**src/rtl/uart_pkg.sv**
```systemverilog
// Shared UART definitions: FSM state encoding, frame constants and the
// baud divisor helper used by both the transmitter and the receiver.
package uart_pkg;

   localparam int UART_DATA_W    = 8;
   localparam int UART_STOP_BITS = 1;

   typedef enum logic [1:0] {
      IDLE  = 2'd0,
      START = 2'd1,
      DATA  = 2'd2,
      STOP  = 2'd3
   } uart_state_e;

   // Clock cycles per bit, rounded to the nearest integer.
   function automatic int calc_baud_div(input int clk_freq, input int baud);
      return (clk_freq + baud / 2) / baud;
   endfunction

endpackage

```
**src/rtl/uart_with_fifo_tx_if.sv**
```systemverilog
// Host-side bus of the buffered UART transmitter: byte push, FIFO status
// and the serial line with its frame status.
interface uart_with_fifo_tx_if #(
   parameter int FIFO_AW = 4
) ();

   logic                               wr_en;
   logic [uart_pkg::UART_DATA_W-1:0]   din;
   logic                               full;
   logic                               almost_full;
   logic [FIFO_AW:0]                   data_count;
   logic                               overflow;
   logic                               tx_serial_data;
   logic                               tx_busy;
   logic                               tx_done;

   modport master (
      output wr_en, din,
      input  full, almost_full, data_count, overflow,
      input  tx_serial_data, tx_busy, tx_done
   );

   modport slave (
      input  wr_en, din,
      output full, almost_full, data_count, overflow,
      output tx_serial_data, tx_busy, tx_done
   );

endinterface

```
**src/rtl/uart_sync_fifo.sv**
```systemverilog
// Synchronous byte FIFO with registered occupancy flags. Head data is read
// combinationally so the consumer can load it on the same edge as the pop.
module uart_sync_fifo
   import uart_pkg::*;
#(
   parameter int FIFO_AW = 4
) (
   input  logic                   clk_in,
   input  logic                   rst,
   input  logic                   push_i,
   input  logic                   pop_i,
   input  logic [UART_DATA_W-1:0] din_i,
   output logic [UART_DATA_W-1:0] dout_o,
   output logic                   full_o,
   output logic                   almost_full_o,
   output logic [FIFO_AW:0]       count_o,
   output logic                   overflow_o
);

   localparam int               DEPTH   = 2 ** FIFO_AW;
   localparam logic [FIFO_AW:0] DEPTH_C = (FIFO_AW + 1)'(DEPTH);
   localparam logic [FIFO_AW:0] CNT_ONE = (FIFO_AW + 1)'(1);
   localparam logic [FIFO_AW-1:0] PTR_ONE = FIFO_AW'(1);

   logic [UART_DATA_W-1:0] mem_q [DEPTH];
   logic [FIFO_AW-1:0]     wr_ptr_q, rd_ptr_q;
   logic [FIFO_AW:0]       count_q, count_d;
   logic                   full_q, afull_q, ovf_q;
   logic                   wr_ok, rd_ok;

   // Writes qualify against the registered full flag; a push while full is dropped.
   assign wr_ok = push_i & ~full_q;
   assign rd_ok = pop_i & (count_q != '0);

   // Occupancy next state; push and pop together leave it unchanged.
   always_comb begin
      count_d = count_q;
      case ({wr_ok, rd_ok})
         2'b10:   count_d = count_q + CNT_ONE;
         2'b01:   count_d = count_q - CNT_ONE;
         default: count_d = count_q;
      endcase
   end

   // Pointers, occupancy and status flags, all registered.
   always_ff @(posedge clk_in or negedge rst) begin
      if (!rst) begin
         wr_ptr_q <= '0;
         rd_ptr_q <= '0;
         count_q  <= '0;
         full_q   <= 1'b0;
         afull_q  <= 1'b0;
         ovf_q    <= 1'b0;
      end else begin
         if (wr_ok) wr_ptr_q <= wr_ptr_q + PTR_ONE;
         if (rd_ok) rd_ptr_q <= rd_ptr_q + PTR_ONE;
         count_q <= count_d;
         full_q  <= (count_d == DEPTH_C);
         afull_q <= (count_d >= DEPTH_C - CNT_ONE);
         ovf_q   <= push_i & full_q;
      end
   end

   // Storage array; contents need no reset since the pointers gate visibility.
   always_ff @(posedge clk_in) begin
      if (wr_ok) mem_q[wr_ptr_q] <= din_i;
   end

   assign dout_o        = mem_q[rd_ptr_q];
   assign full_o        = full_q;
   assign almost_full_o = afull_q;
   assign count_o       = count_q;
   assign overflow_o    = ovf_q;

endmodule

```
**src/rtl/uart_with_fifo_tx.sv**
```systemverilog
// Buffered 8N1 UART transmitter. Queued bytes are popped by the frame FSM
// and shifted out LSB first; frames chain without an idle gap while the
// FIFO has data. The baud counter restarts with every frame.
module uart_with_fifo_tx
   import uart_pkg::*;
#(
   parameter int CLK_FREQ = 50_000_000,
   parameter int BAUD     = 115200,
   parameter int FIFO_AW  = 4
) (
   input  logic             clk_in,
   input  logic             rst,
   uart_with_fifo_tx_if.slave bus
);

   localparam int            BAUD_DIV = calc_baud_div(CLK_FREQ, BAUD);
   localparam int            CW       = $clog2(BAUD_DIV);
   localparam logic [CW-1:0] CNT_LAST = CW'(BAUD_DIV - 1);
   localparam logic [CW-1:0] CNT_ONE  = CW'(1);
   localparam int            BW       = $clog2(UART_DATA_W);
   localparam logic [BW-1:0] BIT_LAST = BW'(UART_DATA_W - 1);
   localparam logic [BW-1:0] BIT_ONE  = BW'(1);

   uart_state_e            state_q, state_d;
   logic [CW-1:0]          cnt_q, cnt_d;
   logic [BW-1:0]          bit_q, bit_d;
   logic [UART_DATA_W-1:0] sh_q, sh_d;
   logic [UART_DATA_W-1:0] fifo_dout;
   logic                   pop, done, line;
   logic                   has_data, baud_last;

   uart_sync_fifo #(.FIFO_AW(FIFO_AW)) u_fifo (
      .clk_in        (clk_in),
      .rst           (rst),
      .push_i        (bus.wr_en),
      .pop_i         (pop),
      .din_i         (bus.din),
      .dout_o        (fifo_dout),
      .full_o        (bus.full),
      .almost_full_o (bus.almost_full),
      .count_o       (bus.data_count),
      .overflow_o    (bus.overflow)
   );

   assign has_data  = (bus.data_count != '0);
   assign baud_last = (cnt_q == CNT_LAST);

   // Frame state, baud phase, bit index and shifter.
   always_ff @(posedge clk_in or negedge rst) begin
      if (!rst) begin
         state_q <= IDLE;
         cnt_q   <= '0;
         bit_q   <= '0;
         sh_q    <= '0;
      end else begin
         state_q <= state_d;
         cnt_q   <= cnt_d;
         bit_q   <= bit_d;
         sh_q    <= sh_d;
      end
   end

   // Frame sequencing and line drive; STOP reloads directly into START when data waits.
   always_comb begin
      state_d = state_q;
      cnt_d   = cnt_q;
      bit_d   = bit_q;
      sh_d    = sh_q;
      pop     = 1'b0;
      done    = 1'b0;
      line    = 1'b1;
      case (state_q)
         IDLE: begin
            if (has_data) begin
               pop     = 1'b1;
               sh_d    = fifo_dout;
               cnt_d   = '0;
               state_d = START;
            end
         end
         START: begin
            line = 1'b0;
            if (baud_last) begin
               cnt_d   = '0;
               bit_d   = '0;
               state_d = DATA;
            end else begin
               cnt_d = cnt_q + CNT_ONE;
            end
         end
         DATA: begin
            line = sh_q[0];
            if (baud_last) begin
               cnt_d = '0;
               sh_d  = {1'b0, sh_q[UART_DATA_W-1:1]};
               if (bit_q == BIT_LAST) state_d = STOP;
               else                   bit_d   = bit_q + BIT_ONE;
            end else begin
               cnt_d = cnt_q + CNT_ONE;
            end
         end
         STOP: begin
            line = 1'b1;
            if (baud_last) begin
               done  = 1'b1;
               cnt_d = '0;
               if (has_data) begin
                  pop     = 1'b1;
                  sh_d    = fifo_dout;
                  state_d = START;
               end else begin
                  state_d = IDLE;
               end
            end else begin
               cnt_d = cnt_q + CNT_ONE;
            end
         end
         default: state_d = IDLE;
      endcase
   end

   assign bus.tx_serial_data = line;
   assign bus.tx_busy        = (state_q != IDLE);
   assign bus.tx_done        = done;

endmodule
```
**src/flat_wrapper.sv**
```systemverilog
// flat-port wrapper written by rule: the top's interface ports become plain ports
module uart_with_fifo_tx_flat import uart_pkg::*;
#(
   parameter int CLK_FREQ = 50_000_000,
   parameter int BAUD     = 115200,
   parameter int FIFO_AW  = 4
)
  (clk_in, rst, bus_wr_en, bus_din, bus_full, bus_almost_full, bus_data_count, bus_overflow, bus_tx_serial_data, bus_tx_busy, bus_tx_done);
  uart_with_fifo_tx_if #(.FIFO_AW(FIFO_AW)) bus_i ();
  input  logic clk_in;
  input  logic rst;
  input wire logic [$bits(bus_i.wr_en)-1:0] bus_wr_en;
  input wire logic [$bits(bus_i.din)-1:0] bus_din;
  output wire logic [$bits(bus_i.full)-1:0] bus_full;
  output wire logic [$bits(bus_i.almost_full)-1:0] bus_almost_full;
  output wire logic [$bits(bus_i.data_count)-1:0] bus_data_count;
  output wire logic [$bits(bus_i.overflow)-1:0] bus_overflow;
  output wire logic [$bits(bus_i.tx_serial_data)-1:0] bus_tx_serial_data;
  output wire logic [$bits(bus_i.tx_busy)-1:0] bus_tx_busy;
  output wire logic [$bits(bus_i.tx_done)-1:0] bus_tx_done;
  assign bus_i.wr_en = bus_wr_en;
  assign bus_i.din = bus_din;
  assign bus_full = bus_i.full;
  assign bus_almost_full = bus_i.almost_full;
  assign bus_data_count = bus_i.data_count;
  assign bus_overflow = bus_i.overflow;
  assign bus_tx_serial_data = bus_i.tx_serial_data;
  assign bus_tx_busy = bus_i.tx_busy;
  assign bus_tx_done = bus_i.tx_done;
  uart_with_fifo_tx #(.CLK_FREQ(CLK_FREQ), .BAUD(BAUD), .FIFO_AW(FIFO_AW)) u_core (.clk_in(clk_in), .rst(rst), .bus(bus_i));
endmodule
```
**config.mk**
```make
export PLATFORM = ihp-sg13g2
export DESIGN_NAME = uart_with_fifo_tx_flat
export DESIGN_NICKNAME = d
export VERILOG_FILES = /design/src/rtl/uart_pkg.sv /design/src/rtl/uart_with_fifo_tx_if.sv /design/src/rtl/uart_sync_fifo.sv /design/src/rtl/uart_with_fifo_tx.sv /design/src/flat_wrapper.sv
export SDC_FILE = /design/constraint.sdc
export NUM_CORES = 1
export LEC_CHECK = 0
export BUFFER_PORTS_ARGS = -buffer_cell sg13g2_buf_2
export CAP_MARGIN = 10
export CORE_ASPECT_RATIO = 0.75
export CORE_MARGIN = 20
export CORE_UTILIZATION = 25
export DETAILED_ROUTE_END_ITERATION = 8
export GPL_ROUTABILITY_DRIVEN = 0
export GPL_TIMING_DRIVEN = 0
export PLACE_DENSITY = 0.35
export SLEW_MARGIN = 15
export SYNTH_ARGS = -nofsm -noshare
export SYNTH_HDL_FRONTEND = slang
export SYNTH_SLANG_ARGS = --single-unit
```
**constraint.sdc**
```tcl
create_clock -name clk_in -period 1.9 [get_ports clk_in]
set_input_delay 0.285 -clock clk_in [delete_from_list [all_inputs] [get_ports clk_in]]
set_output_delay 0.285 -clock clk_in [all_outputs]
set_load 0.1 [all_outputs]
```
======== Yosys cells after proc, flatten, opt, wreduce, memory -nomap -nowiden ========
Memories as Yosys holds them, arrays and structs flattened.
Index checks and enable logic that the tools add are counted.
operators by class
  add/sub/neg operators ................... 6
  $lt $le $gt $ge ......................... 1
  eq/ne operators ......................... 14
  mux-type cells .......................... 27
  bitwise logic cells ..................... 4
  reduce and logical (&&, ||, !) cells .... 9
operators with widths
  kind                                                    count
  2-to-1 mux 8 bit                                        3
  one-hot mux 8 bit (3 select lines)                      1
  2-to-1 mux 9 bit                                        2
  one-hot mux 9 bit (2 select lines)                      1
  2-to-1 mux 2 bit                                        5
  inequality test 2 x 1 -> 1 bit (second input constant)  5
  one-hot mux 5 bit (2 select lines)                      1
  adder 9 x 1 -> 9 bit (second input constant)            1
  equality test 9 bit (second input constant)             1
  2-to-1 mux 3 bit                                        3
  adder 4 x 1 -> 4 bit (second input constant)            2
  one-hot mux 2 bit (4 select lines)                      1
  2-to-1 mux 1 bit                                        7
  equality test 2 bit (second input constant)             3
  one-hot mux 3 bit (2 select lines)                      1
  adder 5 x 1 -> 5 bit (second input constant)            1
  equality test 5 bit (second input constant)             1
  >= comparator 5 x 4 -> 1 bit (second input constant)    1
  AND reduction 5 bit                                     1
  nonzero test 5 bit                                      1
  subtractor 5 x 1 -> 5 bit (second input constant)       1
  equality test 2 x 1 -> 1 bit (second input constant)    2
  one-hot mux 1 bit (2 select lines)                      2
  AND reduction 4 bit                                     1
  other kinds (10)                                        13
word-level totals
  register bits ........................... 38
  RAM bits ................................ 128
  memories ................................ 1
memory list
  name                 depth  bits a word  read ports  clocked after memory_dff  wr ports  RTL line              source
  u_core.u_fifo.mem_q  16     8            1           0                         1         uart_sync_fifo.sv:25  logic [UART_DATA_W-1:0] mem_q [DEPTH];

======== Longest topological paths before layout ========
Gate-level depths: netlist of the first run.
  depth in word-level cells ............... 8
  depth in mapped cells ................... 11

======== Hierarchy ========
A second synthesis of the first run with hierarchy kept.
second synthesis, totals
  cells, all modules ...................... 603
  area, all modules ....................... 14,839.7 um^2
modules (own cells, without submodules)
  module             instances  cells each  area an instance (um^2)  seq. area each (um^2)
  uart_sync_fifo     1          474         12,539.2                 7,054.4
  uart_with_fifo_tx  1          129         2,300.5                  1,077.8

======== Worst setup path before layout of the first run ========
No wires, ideal clock.
  path type ............................... reg-to-reg
  start point ............................. register u_core.u_fifo.count_q[0], in the netlist u_core.u_fifo.count_o[0]
  end point ............................... register u_core.sh_q[4]
  library setup time ...................... 0.128 ns
  data arrival time ....................... 1.468 ns
  required time ........................... 1.772 ns
  slack ................................... 0.304 ns
  cell stages (with the launch flop) ...... 12
  clock period less this slack ............ 1.596 ns
  cells stage by stage .................... dfrbpq_1 > buf_8 > or2_1 > buf_4 > or4_1 > buf_4 > a21o_1 > a22oi_1 > buf_4 > buf_8 > a21oi_2 > a22oi_1
on the way
  word-level cells in the longest chain between the ends .. 4
RTL lines
  what                                    RTL line                 source
  start: declaration                      uart_sync_fifo.sv:27     logic [FIFO_AW:0] count_q, count_d;
  start signal: assignment                uart_sync_fifo.sv:57     count_q <= count_d;
  nonzero test 5 bit (*)                  uart_with_fifo_tx.sv:45  assign has_data = (bus.data_count != '0);
  2-to-1 mux 8 bit (*)                    n/a
  2-to-1 mux 8 bit                        n/a
  one-hot mux 8 bit (3 select lines) (*)  n/a
  end signal: assignment                  uart_with_fifo_tx.sv:54  sh_q <= '0;
  end signal: assignment                  uart_with_fifo_tx.sv:59  sh_q <= sh_d;
  end: declaration                        uart_with_fifo_tx.sv:27  logic [UART_DATA_W-1:0] sh_q, sh_d;
Every way passes the cells marked *; elsewhere a longest branch is shown, timed or not. The select of a mux whose other input is x is not followed.
A chain may end at the register's enable or synchronous reset.

======== Worst setup path after layout of the first run ========
  start point ............................. register u_core.u_fifo.rd_ptr_q[0]
  end point ............................... register u_core.sh_q[2]
on the way
  word-level cells in the longest chain between the ends .. 4
RTL lines
  what                                    RTL line                                           source
  start: declaration                      uart_sync_fifo.sv:26                               logic [FIFO_AW-1:0] wr_ptr_q, rd_ptr_q;
  start signal: assignment                uart_sync_fifo.sv:56                               if (rd_ok) rd_ptr_q <= rd_ptr_q + PTR_ONE;
  memory read (16 x 8 bit) (*)            n/a
  2-to-1 mux 8 bit (*)                    uart_with_fifo_tx.sv:74, uart_with_fifo_tx.sv:107
  2-to-1 mux 8 bit                        uart_with_fifo_tx.sv:104                           if (baud_last) begin
  one-hot mux 8 bit (3 select lines) (*)  uart_with_fifo_tx.sv:72                            case (state_q)
Marked as above.

==> results of run 1 <==
==> metrics by stage <==
step	hold slack (ns)	instance area [sq um]	instances	power [mW]	util, %
3_3_place_gp	0.2876	15580	745	10.15	27.46
4_1_cts	0.1250	18080	833	15.43	31.87
2_1_floorplan	0.2721	15460	732	9.444	-
5_1_grt	0.1272	18090	833	15.92	31.89
6_report	0.1614	18090	833	15.31	31.89
3_5_place_dp	0.2948	15820	778	10.24	27.88
==> cell usage after synthesis (3+ instances only) <==
cell type,number
dfrbpq_1,166
mux2_1,134
mux4_1,36
buf_1,34
nand2_1,33
o21ai_1,26
a21oi_1,17
buf_2,17
nor2_1,16
inv_1,15
a22oi_1,12
xnor2_1,11
nand3_1,10
nor3_1,9
buf_4,8
buf_8,5
nor2b_1,5
a21o_1,4
nand3b_1,4
nor2_2,4
nor4_1,4
a21oi_2,3
a221oi_1,3
and2_1,3
and3_1,3
nand2b_1,3
nand4_1,3
nor3_2,3
==> state kept, by name, summed over array words and instances, names as in the netlist <==
register,flops
u_core.bit_q,3
u_core.u_fifo.rd_ptr_q,4
u_core.u_fifo.mem_q,128
u_core.u_fifo.wr_ptr_q,4
u_core.cnt_q,9
u_core.state_q,2
u_core.u_fifo.almost_full_o,1
u_core.u_fifo.overflow_o,1
u_core.sh_q,8
u_core.u_fifo.full_o,1
u_core.u_fifo.count_o,5
==> worst reg2reg max path, stage by stage, from the launching register on <==
cell	delay, ns
dfrbpq_1	0.17
buf_4	0.10
buf_2	0.21
buf_4	0.18
buf_2	0.24
mux4_1	0.25
a21oi_1	0.08
o21ai_1	0.23
nand2_1	0.10
a22oi_1	0.08
==> cell families after synthesis <==
group	share of synthesized area [%]
AOI/OAI and AO/OA	4.527
other	0.04992
DFF	55.94
xor gates and xnor gates	1.298
buffers and inverters	4.980
and+or+nand+nor	7.051
muxes	26.16
==> area by class of cell <==
type / count / area (sq um)
Buffer: 64 / 635.0
Clock buffer: 49 / 2223
Clock inverter: 6 / 32.66
Fill cell: 3575 / 38640
Inverter: 16 / 88.91
Multi-Input combinational cell: 358 / 5675
Sequential cell: 166 / 8132
Tie cell: 128 / 929.0
Timing Repair Buffer: 46 / 373.8
==> power breakdown <==
part / internal [mW] / switching, mW / total (mW)
clock: 3.74 / 1.40 / 5.14
sequential: 6.77 / 0.504 / 7.27
combinational: 1.61 / 1.29 / 2.90
==> metal layers <==
metal,global-route usage (%),routed length [microns],vias up
Metal1,-,-,2654
Metal2,10.51,14040,2314
Metal3,10.60,17160,42
Metal4,0,161,0
Metal5,0,0,-
==> path summary, 6_finish.rpt <==
check	from	end	slack (ns)	depth (start not counted)
setup / recovery	u_core.u_fifo.rd_ptr_q[0]	u_core.sh_q[2]	0.13	9
hold / removal	bus_wr_en	u_core.u_fifo.overflow_o	0.16	2
setup reg to reg	u_core.u_fifo.rd_ptr_q[0]	u_core.sh_q[2]	0.13	9
hold reg to reg	u_core.u_fifo.full_o	u_core.u_fifo.overflow_o	0.30	1
max in group asynchronous	rst	u_core.u_fifo.wr_ptr_q[1]	1.01	4
min in group asynchronous	rst	u_core.u_fifo.wr_ptr_q[3]	0.36	2
==> what timing repair did <==
action / 4_1_cts / 5_1_grt
hold buffers: 0 / 0
pin swaps: 0 / 1
gates resized for setup: 5 / 2
endpoints found under the setup margin: 7 / 3
==> reports/qor.csv, run 1 <==
stage,metric,value,unit
yosys,ys_ff_latch,166,
worst_setup_path,path_buf_inv,4,
sta,setup_ws,0.1341,ns
worst_setup_path,crit_slowest_cell,mux4_1,
placement,place_hpwl,22120,microns
grt,antenna_found_initial,0,
clock_tree,htree_num_levels,5,
yosys,synth-main-ff-cell,dfrbpq_1,
placement,portBuffers,13,
run,drv_cap,0,
cells_and_area,syn2layout_area_growth,24.42,%
clock_tree,cts_root_buf,buf_16,
cells_and_area,n_antenna_cell,0,
die,coreArea,56730,sq um
worst_setup_path,cp_cell_sequence,"buf_4, buf_2, buf_4, buf_2, mux4_1, a21oi_1, o21ai_1, nand2_1, a22oi_1",
sta,timing.final.hold_violations,0,
die,num_rows,54,
sta,setup_violations,0,
sta,rsz0062_at_grt,false,
route,drt-total-wl,31360,microns
sta,finClkSkew,0.003650,ns
worst_setup_path,crit_family,buffers and inverters,
worst_setup_path,cp-start-kind,register,
grt,overflow,0,
cells_and_area,mostFrequentLayoutCells,"166 x dfrbpq_1, 134 x mux2_1, 128 x tiehi",
route,drtAntennaViolNets,0,
cells_and_area,layout_commonest_cell,dfrbpq_1,
sta,drv_fanout,1,
route,wire_per_inst,37.64,microns
route,drt-pass1-iter-count,6,
die,start_util,25.63,%
worst_setup_path,cp-end-kind,register,
die,fp.dieH,248.8,microns
yosys,yosysTopAreaCellShare,55.94,%
clock_tree,clk_latency,0.29,ns
placement,place_ws,-0.3355,ns
cells_and_area,finalNetCount,840,
yosys,ys_types,39,
yosys,syn-cell-area,14540,sq um
run_status,violations,fanout limit,
yosys,seq_area_frac_synth,55.94,%
power,powerDensity,846.6,nW/um^2
power,peakVddDrop,9.748,mV
route,viasPerCell,6.014,
clock_tree,cts_buffer_depth,3,
worst_setup_path,worstPathRequired,2.06,ns
die,die_w,318.5,microns
worst_setup_path,worstPathArrival,1.93,ns
die,io_pins,22,
grt,grt_pass1_wl,45550,microns
clock_tree,cts.clk_slew.worst_paths,0.02,ns
cells_and_area,drive_gt1_share,13.69,%
yosys,synth.largest_area_cell,dfrbpq_1,
clock_tree,cts_tree,built,
yosys,synth_cells,605,
route,drt_iter0_markers,216,
power,leakagePower,2552,nW
sta,worstMarginPinSlew,0.4766,ns
sta,fin_crit_sh,92.94,%
clock_tree,cts_setup_buffers,0,
route,vias,5010,
sta,tns,0,ns
run_status,status,"finished, violations left",
sta,slew-limit-headroom,80.99,%
yosys,avgSynthCellArea,24.03,sq um
clock_tree,numCtsBuffers,49,
grt,first_global_vias,5617,
die,die_area,79250,sq um
hold_path,min-delay-path-class,in2reg,
sta,slew_violations,0,
worst_setup_path,cpPeakStageDelay,0.25,ns
worst_setup_path,path_max_fanout,8,
yosys,yosysWarnings,1,
sta,min_period,1.766,ns
grt,grt_max_degree,17,
route,drc_errors,0,
grt,grt_usage,5.299,%
clock_tree,cts.sinks,166,
worst_setup_path,crit_type,reg2reg,
yosys,synth.area.top_cells,"dfrbpq_1 56%, mux2_1 17%, mux4_1 9.4%",
die,num_tap_cells,0,
sta,max_freq,566.3,MHz
No activity file was read; power rests on OpenSTA's default activity.
==> run 2: changes to the inputs <==
--- a/config.mk
+++ b/config.mk
@@ -5,6 +5,7 @@
 export SDC_FILE = /design/constraint.sdc
 export NUM_CORES = 1
 export LEC_CHECK = 0
+export ABC_AREA = 1
 export BUFFER_PORTS_ARGS = -buffer_cell sg13g2_buf_2
 export CAP_MARGIN = 10
 export CORE_ASPECT_RATIO = 0.75
==> reports/qor.csv, run 2 <==
stage,metric,value,unit
placement,portBuffers,21,
sta,timing.final.hold_violations,0,
run_status,status,"finished, violations left",
sta,worstMarginPinSlew,0.3925,ns
sta,min_period,1.751,ns
yosys,synth-main-ff-cell,dfrbpq_1,
clock_tree,numCtsBuffers,49,
yosys,synthTopCellsByCount,"196 x nand2_1, 166 x dfrbpq_1, 153 x o21ai_1",
clock_tree,cts_tree,built,
grt,antenna_found_initial,0,
sta,setup_violations,0,
grt,grt_max_degree,17,
cells_and_area,drive_gt1_share,9.896,%
route,wl_metal2,17190,microns
sta,rsz0062_at_grt,false,
worst_setup_path,cp-start-kind,register,
cells_and_area,multi_input_area,5494,sq um
cells_and_area,design_area,17450,sq um
yosys,yosysWarnings,1,
clock_tree,clk_latency,0.38,ns
sta,drv_fanout,1,
die,start_util,25.39,%
worst_setup_path,worstPathRequired,2.17,ns
power,peakVddDrop,40.13,mV
hold_path,min-delay-path-class,in2reg,
yosys,avgSynthCellArea,15.92,sq um
die,fp.dieH,247.0,microns
die,die_w,316.0,microns
run_status,violations,fanout limit,
route,routed-wl-metal4,314,microns
clock_tree,cts_buffer_depth,3,
cells_and_area,largest_reg_flops,128,
worst_setup_path,crit_type,reg2reg,
yosys,seq_area_frac_synth,56.95,%
clock_tree,hold_buffers,0,
route,drt-total-wl,40420,microns
clock_tree,htree_num_levels,5,
cells_and_area,regMostFlops,u_core.u_fifo.mem_q,
power,leakagePower,2502,nW
grt,overflow,0,
die,coreArea,56240,sq um
sta,slew_violations,0,
route,drt_iter0_markers,267,
route,route.metal3.wl,22900,microns
power,powerDensity,743.4,nW/um^2
die,io_pins,22,
route,vias,6566,
route,viasPerCell,5.700,
grt,first_global_vias,7212,
cells_and_area,top_regs,"u_core.u_fifo.mem_q (128), u_core.cnt_q (9), u_core.sh_q (8)",
yosys,synth.largest_area_cell,dfrbpq_1,
clock_tree,cts.sinks,166,
die,die_area,78040,sq um
yosys,yosysMostFrequentCell,nand2_1,
cells_and_area,syn2layout_area_growth,22.21,%
yosys,synth_cells,897,
clock_tree,cts.clk_slew.worst_paths,0.03,ns
yosys,ys_ff_latch,166,
cells_and_area,n_antenna_cell,0,
worst_setup_path,worstPathArrival,2.02,ns
yosys,synth.area.top_cells,"dfrbpq_1 57%, nand2_1 10%, o21ai_1 9.7%",
run,drv_cap,0,
grt,grt_usage,6.912,%
grt,grt_pass1_wl,57590,microns
yosys,syn-cell-area,14280,sq um
route,drtAntennaViolNets,0,
sta,fin_crit_sh,92.17,%
sta,fin_hold_ws,0.07632,ns
route,drt-pass1-iter-count,4,
sta,max_freq,571.1,MHz
die,num_rows,54,
cells_and_area,ff_latch_area,8132,sq um
cells_and_area,layout_commonest_cell,nand2_1,
placement,place_hpwl,31470,microns
route,drc_errors,0,
cells_and_area,fillers,3787,
worst_setup_path,cp-end-kind,register,
sta,finClkSkew,0.009321,ns
die,num_tap_cells,0,
sta,slew-limit-headroom,84.35,%
route,wire_per_inst,35.08,microns
yosys,yosysTopAreaCellShare,56.95,%
placement,dpl_cell_area,15770,sq um
yosys,ys_types,30,
cells_and_area,finalNetCount,1159,
worst_setup_path,path_max_fanout,8,
cells_and_area,mostFrequentLayoutCells,"190 x nand2_1, 166 x dfrbpq_1, 153 x o21ai_1",
clock_tree,cts_root_buf,buf_8,
run 2: cell types whose count changed after synthesis, sizes merged, moves of 11 or more:
cell,previous run,this run
a21oi,20,41
nor2,20,31
nand2,34,203
mux2,134,3
nand3,10,77
inv,16,59
mux4,36,0
o21ai,26,153
nand2b,4,56
buf,64,48
run 2: power breakdown:
group          total (mW)  internal [mW]  switching (mW)
sequential           7.05           6.57           0.484
combinational        2.19          0.807            1.38
clock                3.73           2.51            1.22
total                13.0           9.88            3.09
run 2: logic make-up (layout without fill, tap and decap cells):
group	after synthesis	after routing	synth area share, %
simple gates	393	393	22.44
compound gates	217	217	14.25
flops	166	166	56.95
buf+inv	107	235	4.905
xor+xnor	10	10	1.017
mux	3	3	0.3812
other cells	1	128	0.05083
run 2: worst paths after layout:
kind / from / endpoint / slack (ns) / cells after the start
hold reg to reg: u_core.bit_q[1] / u_core.bit_q[1] / 0.28 / 2
min in group asynchronous: rst / u_core.state_q[1] / 0.11 / 1
max in group asynchronous: rst / u_core.sh_q[6] / 0.93 / 4
setup / recovery: u_core.u_fifo.rd_ptr_q[0] / u_core.sh_q[7] / 0.15 / 10
setup reg to reg: u_core.u_fifo.rd_ptr_q[0] / u_core.sh_q[7] / 0.15 / 10
hold / removal: bus_wr_en / u_core.u_fifo.overflow_o / 0.08 / 3
run 2: area by class of cell:
class,instances,area share [%]
sequential,166,46.60
multi-input combinational,623,31.48
clock buffer,49,8.619
tie,128,5.323
timing repair buffer,73,3.639
buffer,48,2.225
inverter,59,1.923
clock inverter,6,0.1871
run 2: worst max-delay path, stage by stage, from the launching register on:
cell      delay (ns)
dfrbpq_1        0.16
buf_2           0.10
buf_4           0.12
nor2_2          0.13
buf_1           0.19
buf_1           0.31
a22oi_1         0.16
a21oi_1         0.16
nor3_1          0.08
nor3_1          0.12
a21o_1          0.10
run 2: stage by stage:
stage	worst slack [ns]	TNS (ns)	total power, mW	cells	utilization [%]
final	0.1489	0	12.97	1152	31.03
after detailed placement	-0.5147	-6.676	9.284	1096	28.05
after global placement	-0.1284	-2.448	9.241	1045	27.39
after floorplan	0.2874	0	8.480	1024	-
after global routing	0.01022	0	13.61	1152	31.03
after CTS	-0.01653	-0.02059	13.05	1151	30.85
run 2: repair_timing:
action	in CTS	in global routing
cloned	0	0
setup endpoints to repair	14	48
pin swaps	2	4
resized for setup	10	22
setup buffers	0	1
run 2: layer usage:
layer,part of all wire [%],track usage [%]
Metal2,43,12.91
Metal3,57,14.45
Metal4,0.78,0.03249
Metal5,0.042,0
==> run 3: changes to the inputs <==
--- a/config.mk
+++ b/config.mk
@@ -14,7 +14,7 @@
 export DETAILED_ROUTE_END_ITERATION = 8
 export GPL_ROUTABILITY_DRIVEN = 0
 export GPL_TIMING_DRIVEN = 0
-export PLACE_DENSITY = 0.35
+export PLACE_DENSITY = 0.37
 export SLEW_MARGIN = 15
 export SYNTH_ARGS = -nofsm -noshare
 export SYNTH_HDL_FRONTEND = slang
==> reports/qor.csv, run 3 (synthesis results as in run 2) <==
stage,metric,value,unit
cells_and_area,design_area,17390,sq um
die,die_area,78040,sq um
sta,slew_violations,0,
cells_and_area,layout.cells.non_filler,1151,
hold_path,min-delay-path-class,in2reg,
route,drt-total-wl,39930,microns
sta,worstMarginPinSlew,0.4334,ns
sta,rsz0062_at_grt,true,
route,wire_per_inst,34.69,microns
clock_tree,hold_buffers,0,
grt,grt_usage,6.804,%
sta,fin_crit_sh,93.71,%
cells_and_area,finalNetCount,1158,
cells_and_area,fillers,3813,
sta,min_period,1.781,ns
placement,dpl_cell_area,15770,sq um
worst_setup_path,path_max_fanout,8,
clock_tree,clk_latency,0.38,ns
route,drc_errors,0,
placement,place_ws,-0.5026,ns
placement,place_hpwl,30990,microns
run_status,status,"finished, violations left",
placement,portBuffers,21,
die,start_util,25.39,%
cells_and_area,n_antenna_cell,0,
clock_tree,cts_tree,built,
worst_setup_path,cp-start-kind,register,
grt,first_global_vias,7191,
sta,setup_ws,0.1195,ns
cells_and_area,top_regs,"u_core.u_fifo.mem_q (128), u_core.cnt_q (9), u_core.sh_q (8)",
die,die_w,316.0,microns
worst_setup_path,crit_type,reg2reg,
sta,fin_hold_ws,0.06128,ns
power,p_seq_share,54.4,%
worst_setup_path,cp-end-kind,register,
clock_tree,cts_buffer_depth,3,
power,p_sw,3.085,mW
placement,place_inst,1096,
grt,antenna_found_initial,0,
cells_and_area,regMostFlops,u_core.u_fifo.mem_q,
route,vias,6572,
sta,timing.final.hold_violations,0,
power,comb_power_share,16.8,%
clock_tree,htree_num_levels,5,
clock_tree,cts_root_buf,buf_8,
run_status,violations,fanout limit,
power,peakVddDrop,8.736,mV
run,drv_cap,0,
clock_tree,numCtsBuffers,49,
route,drtAntennaViolNets,0,
cells_and_area,fin_util,30.92,%
power,clkPwrFrac,28.8,%
cells_and_area,largest_reg_flops,128,
sta,tns,0,ns
sta,slew-limit-headroom,82.72,%
die,num_tap_cells,0,
route,drt_iter0_markers,276,
sta,finClkSkew,0.009055,ns
clock_tree,cts.sinks,166,
power,powerDensity,745.8,nW/um^2
cells_and_area,drive_gt1_share,9.383,%
cells_and_area,syn2layout_area_growth,21.77,%
die,fp.dieH,247.0,microns
die,io_pins,22,
power,leakagePower,2501,nW
cells_and_area,mostFrequentLayoutCells,"194 x nand2_1, 166 x dfrbpq_1, 153 x o21ai_1",
grt,overflow,0,
sta,max_freq,561.6,MHz
grt,grt_max_degree,17,
clock_tree,cts_setup_buffers,0,
clock_tree,cts.clk_slew.worst_paths,0.03,ns
sta,setup_violations,0,
route,viasPerCell,5.710,
worst_setup_path,r2r_slack,0.12,ns
power,totalPowerFinal,12.97,mW
power,p_int,9.880,mW
worst_setup_path,worstPathArrival,2.02,ns
die,coreArea,56240,sq um
cells_and_area,layout_commonest_cell,nand2_1,
sta,drv_fanout,1,
route,drt-pass1-iter-count,4,
grt,grt_pass1_wl,56820,microns
die,num_rows,54,
power,swShare,23.79,%
worst_setup_path,worstPathRequired,2.14,ns
run 3: changes by cell type in the layout (fill, tap and decap cells not counted):
cell,before,now
nor2_2,7,6
nor3_1,8,9
buf_4,7,4
buf_2,25,29
nor3_2,2,1
nand2_1,190,194
buf_1,86,85
nand2_2,13,9
buf_8,36,35
nor2_1,24,25
run 3: worst paths after layout:
check                                          start                         to  depth (start not counted)
setup / recovery                u_core.u_fifo.full_o  u_core.u_fifo.mem_q[1][6]                          7
hold / removal                             bus_wr_en   u_core.u_fifo.overflow_o                          3
setup reg to reg                u_core.u_fifo.full_o  u_core.u_fifo.mem_q[1][6]                          7
hold reg to reg            u_core.u_fifo.mem_q[8][4]  u_core.u_fifo.mem_q[8][4]                          2
max in group asynchronous                        rst            u_core.cnt_q[6]                          4
min in group asynchronous                        rst  u_core.u_fifo.rd_ptr_q[0]                          1
run 3: layout make-up:
class	count	area (sq um)	area share [%]
sequential	166	8132	46.77
multi-input combinational	623	5469	31.45
clock buffer	49	1504	8.651
tie	128	929.0	5.343
timing repair buffer	72	611.5	3.517
buffer	48	373.8	2.150
inverter	59	335.7	1.931
clock inverter	6	32.66	0.1878
run 3: worst max-delay path, cell delays in order (launching register included):
cell and delay [ns]:
dfrbpq_1 0.21, nor2b_2 0.11, nand2_1 0.13, nor2_1 0.34, nand2_1 0.39, buf_1 0.17, buf_1 0.17, o21ai_1 0.12
run 3: timing repair:
action,CTS,global route
pin swaps,2,3
gates resized for setup,12,9
endpoints found under the setup margin,10,29
run 3: power by group through the flow:
| stage | combinational (mW) | clock (mW) | sequential (mW) |
|---|---|---|---|
| after floorplan | 1.32 | 0 | 7.16 |
| after global placement | 2.13 | 0 | 7.10 |
| after detailed placement | 2.18 | 0 | 7.11 |
| after CTS | 2.19 | 3.78 | 7.07 |
| after global routing | 2.45 | 3.95 | 7.18 |
| final | 2.18 | 3.73 | 7.06 |
run 3: per-layer routing:
layer	track usage (%)	routed length (microns)	vias up
Metal1	-	-	3495
Metal4	0	241	0
Metal3	14.13	22460	39
Metal5	0	0	-
Metal2	12.87	17230	3038
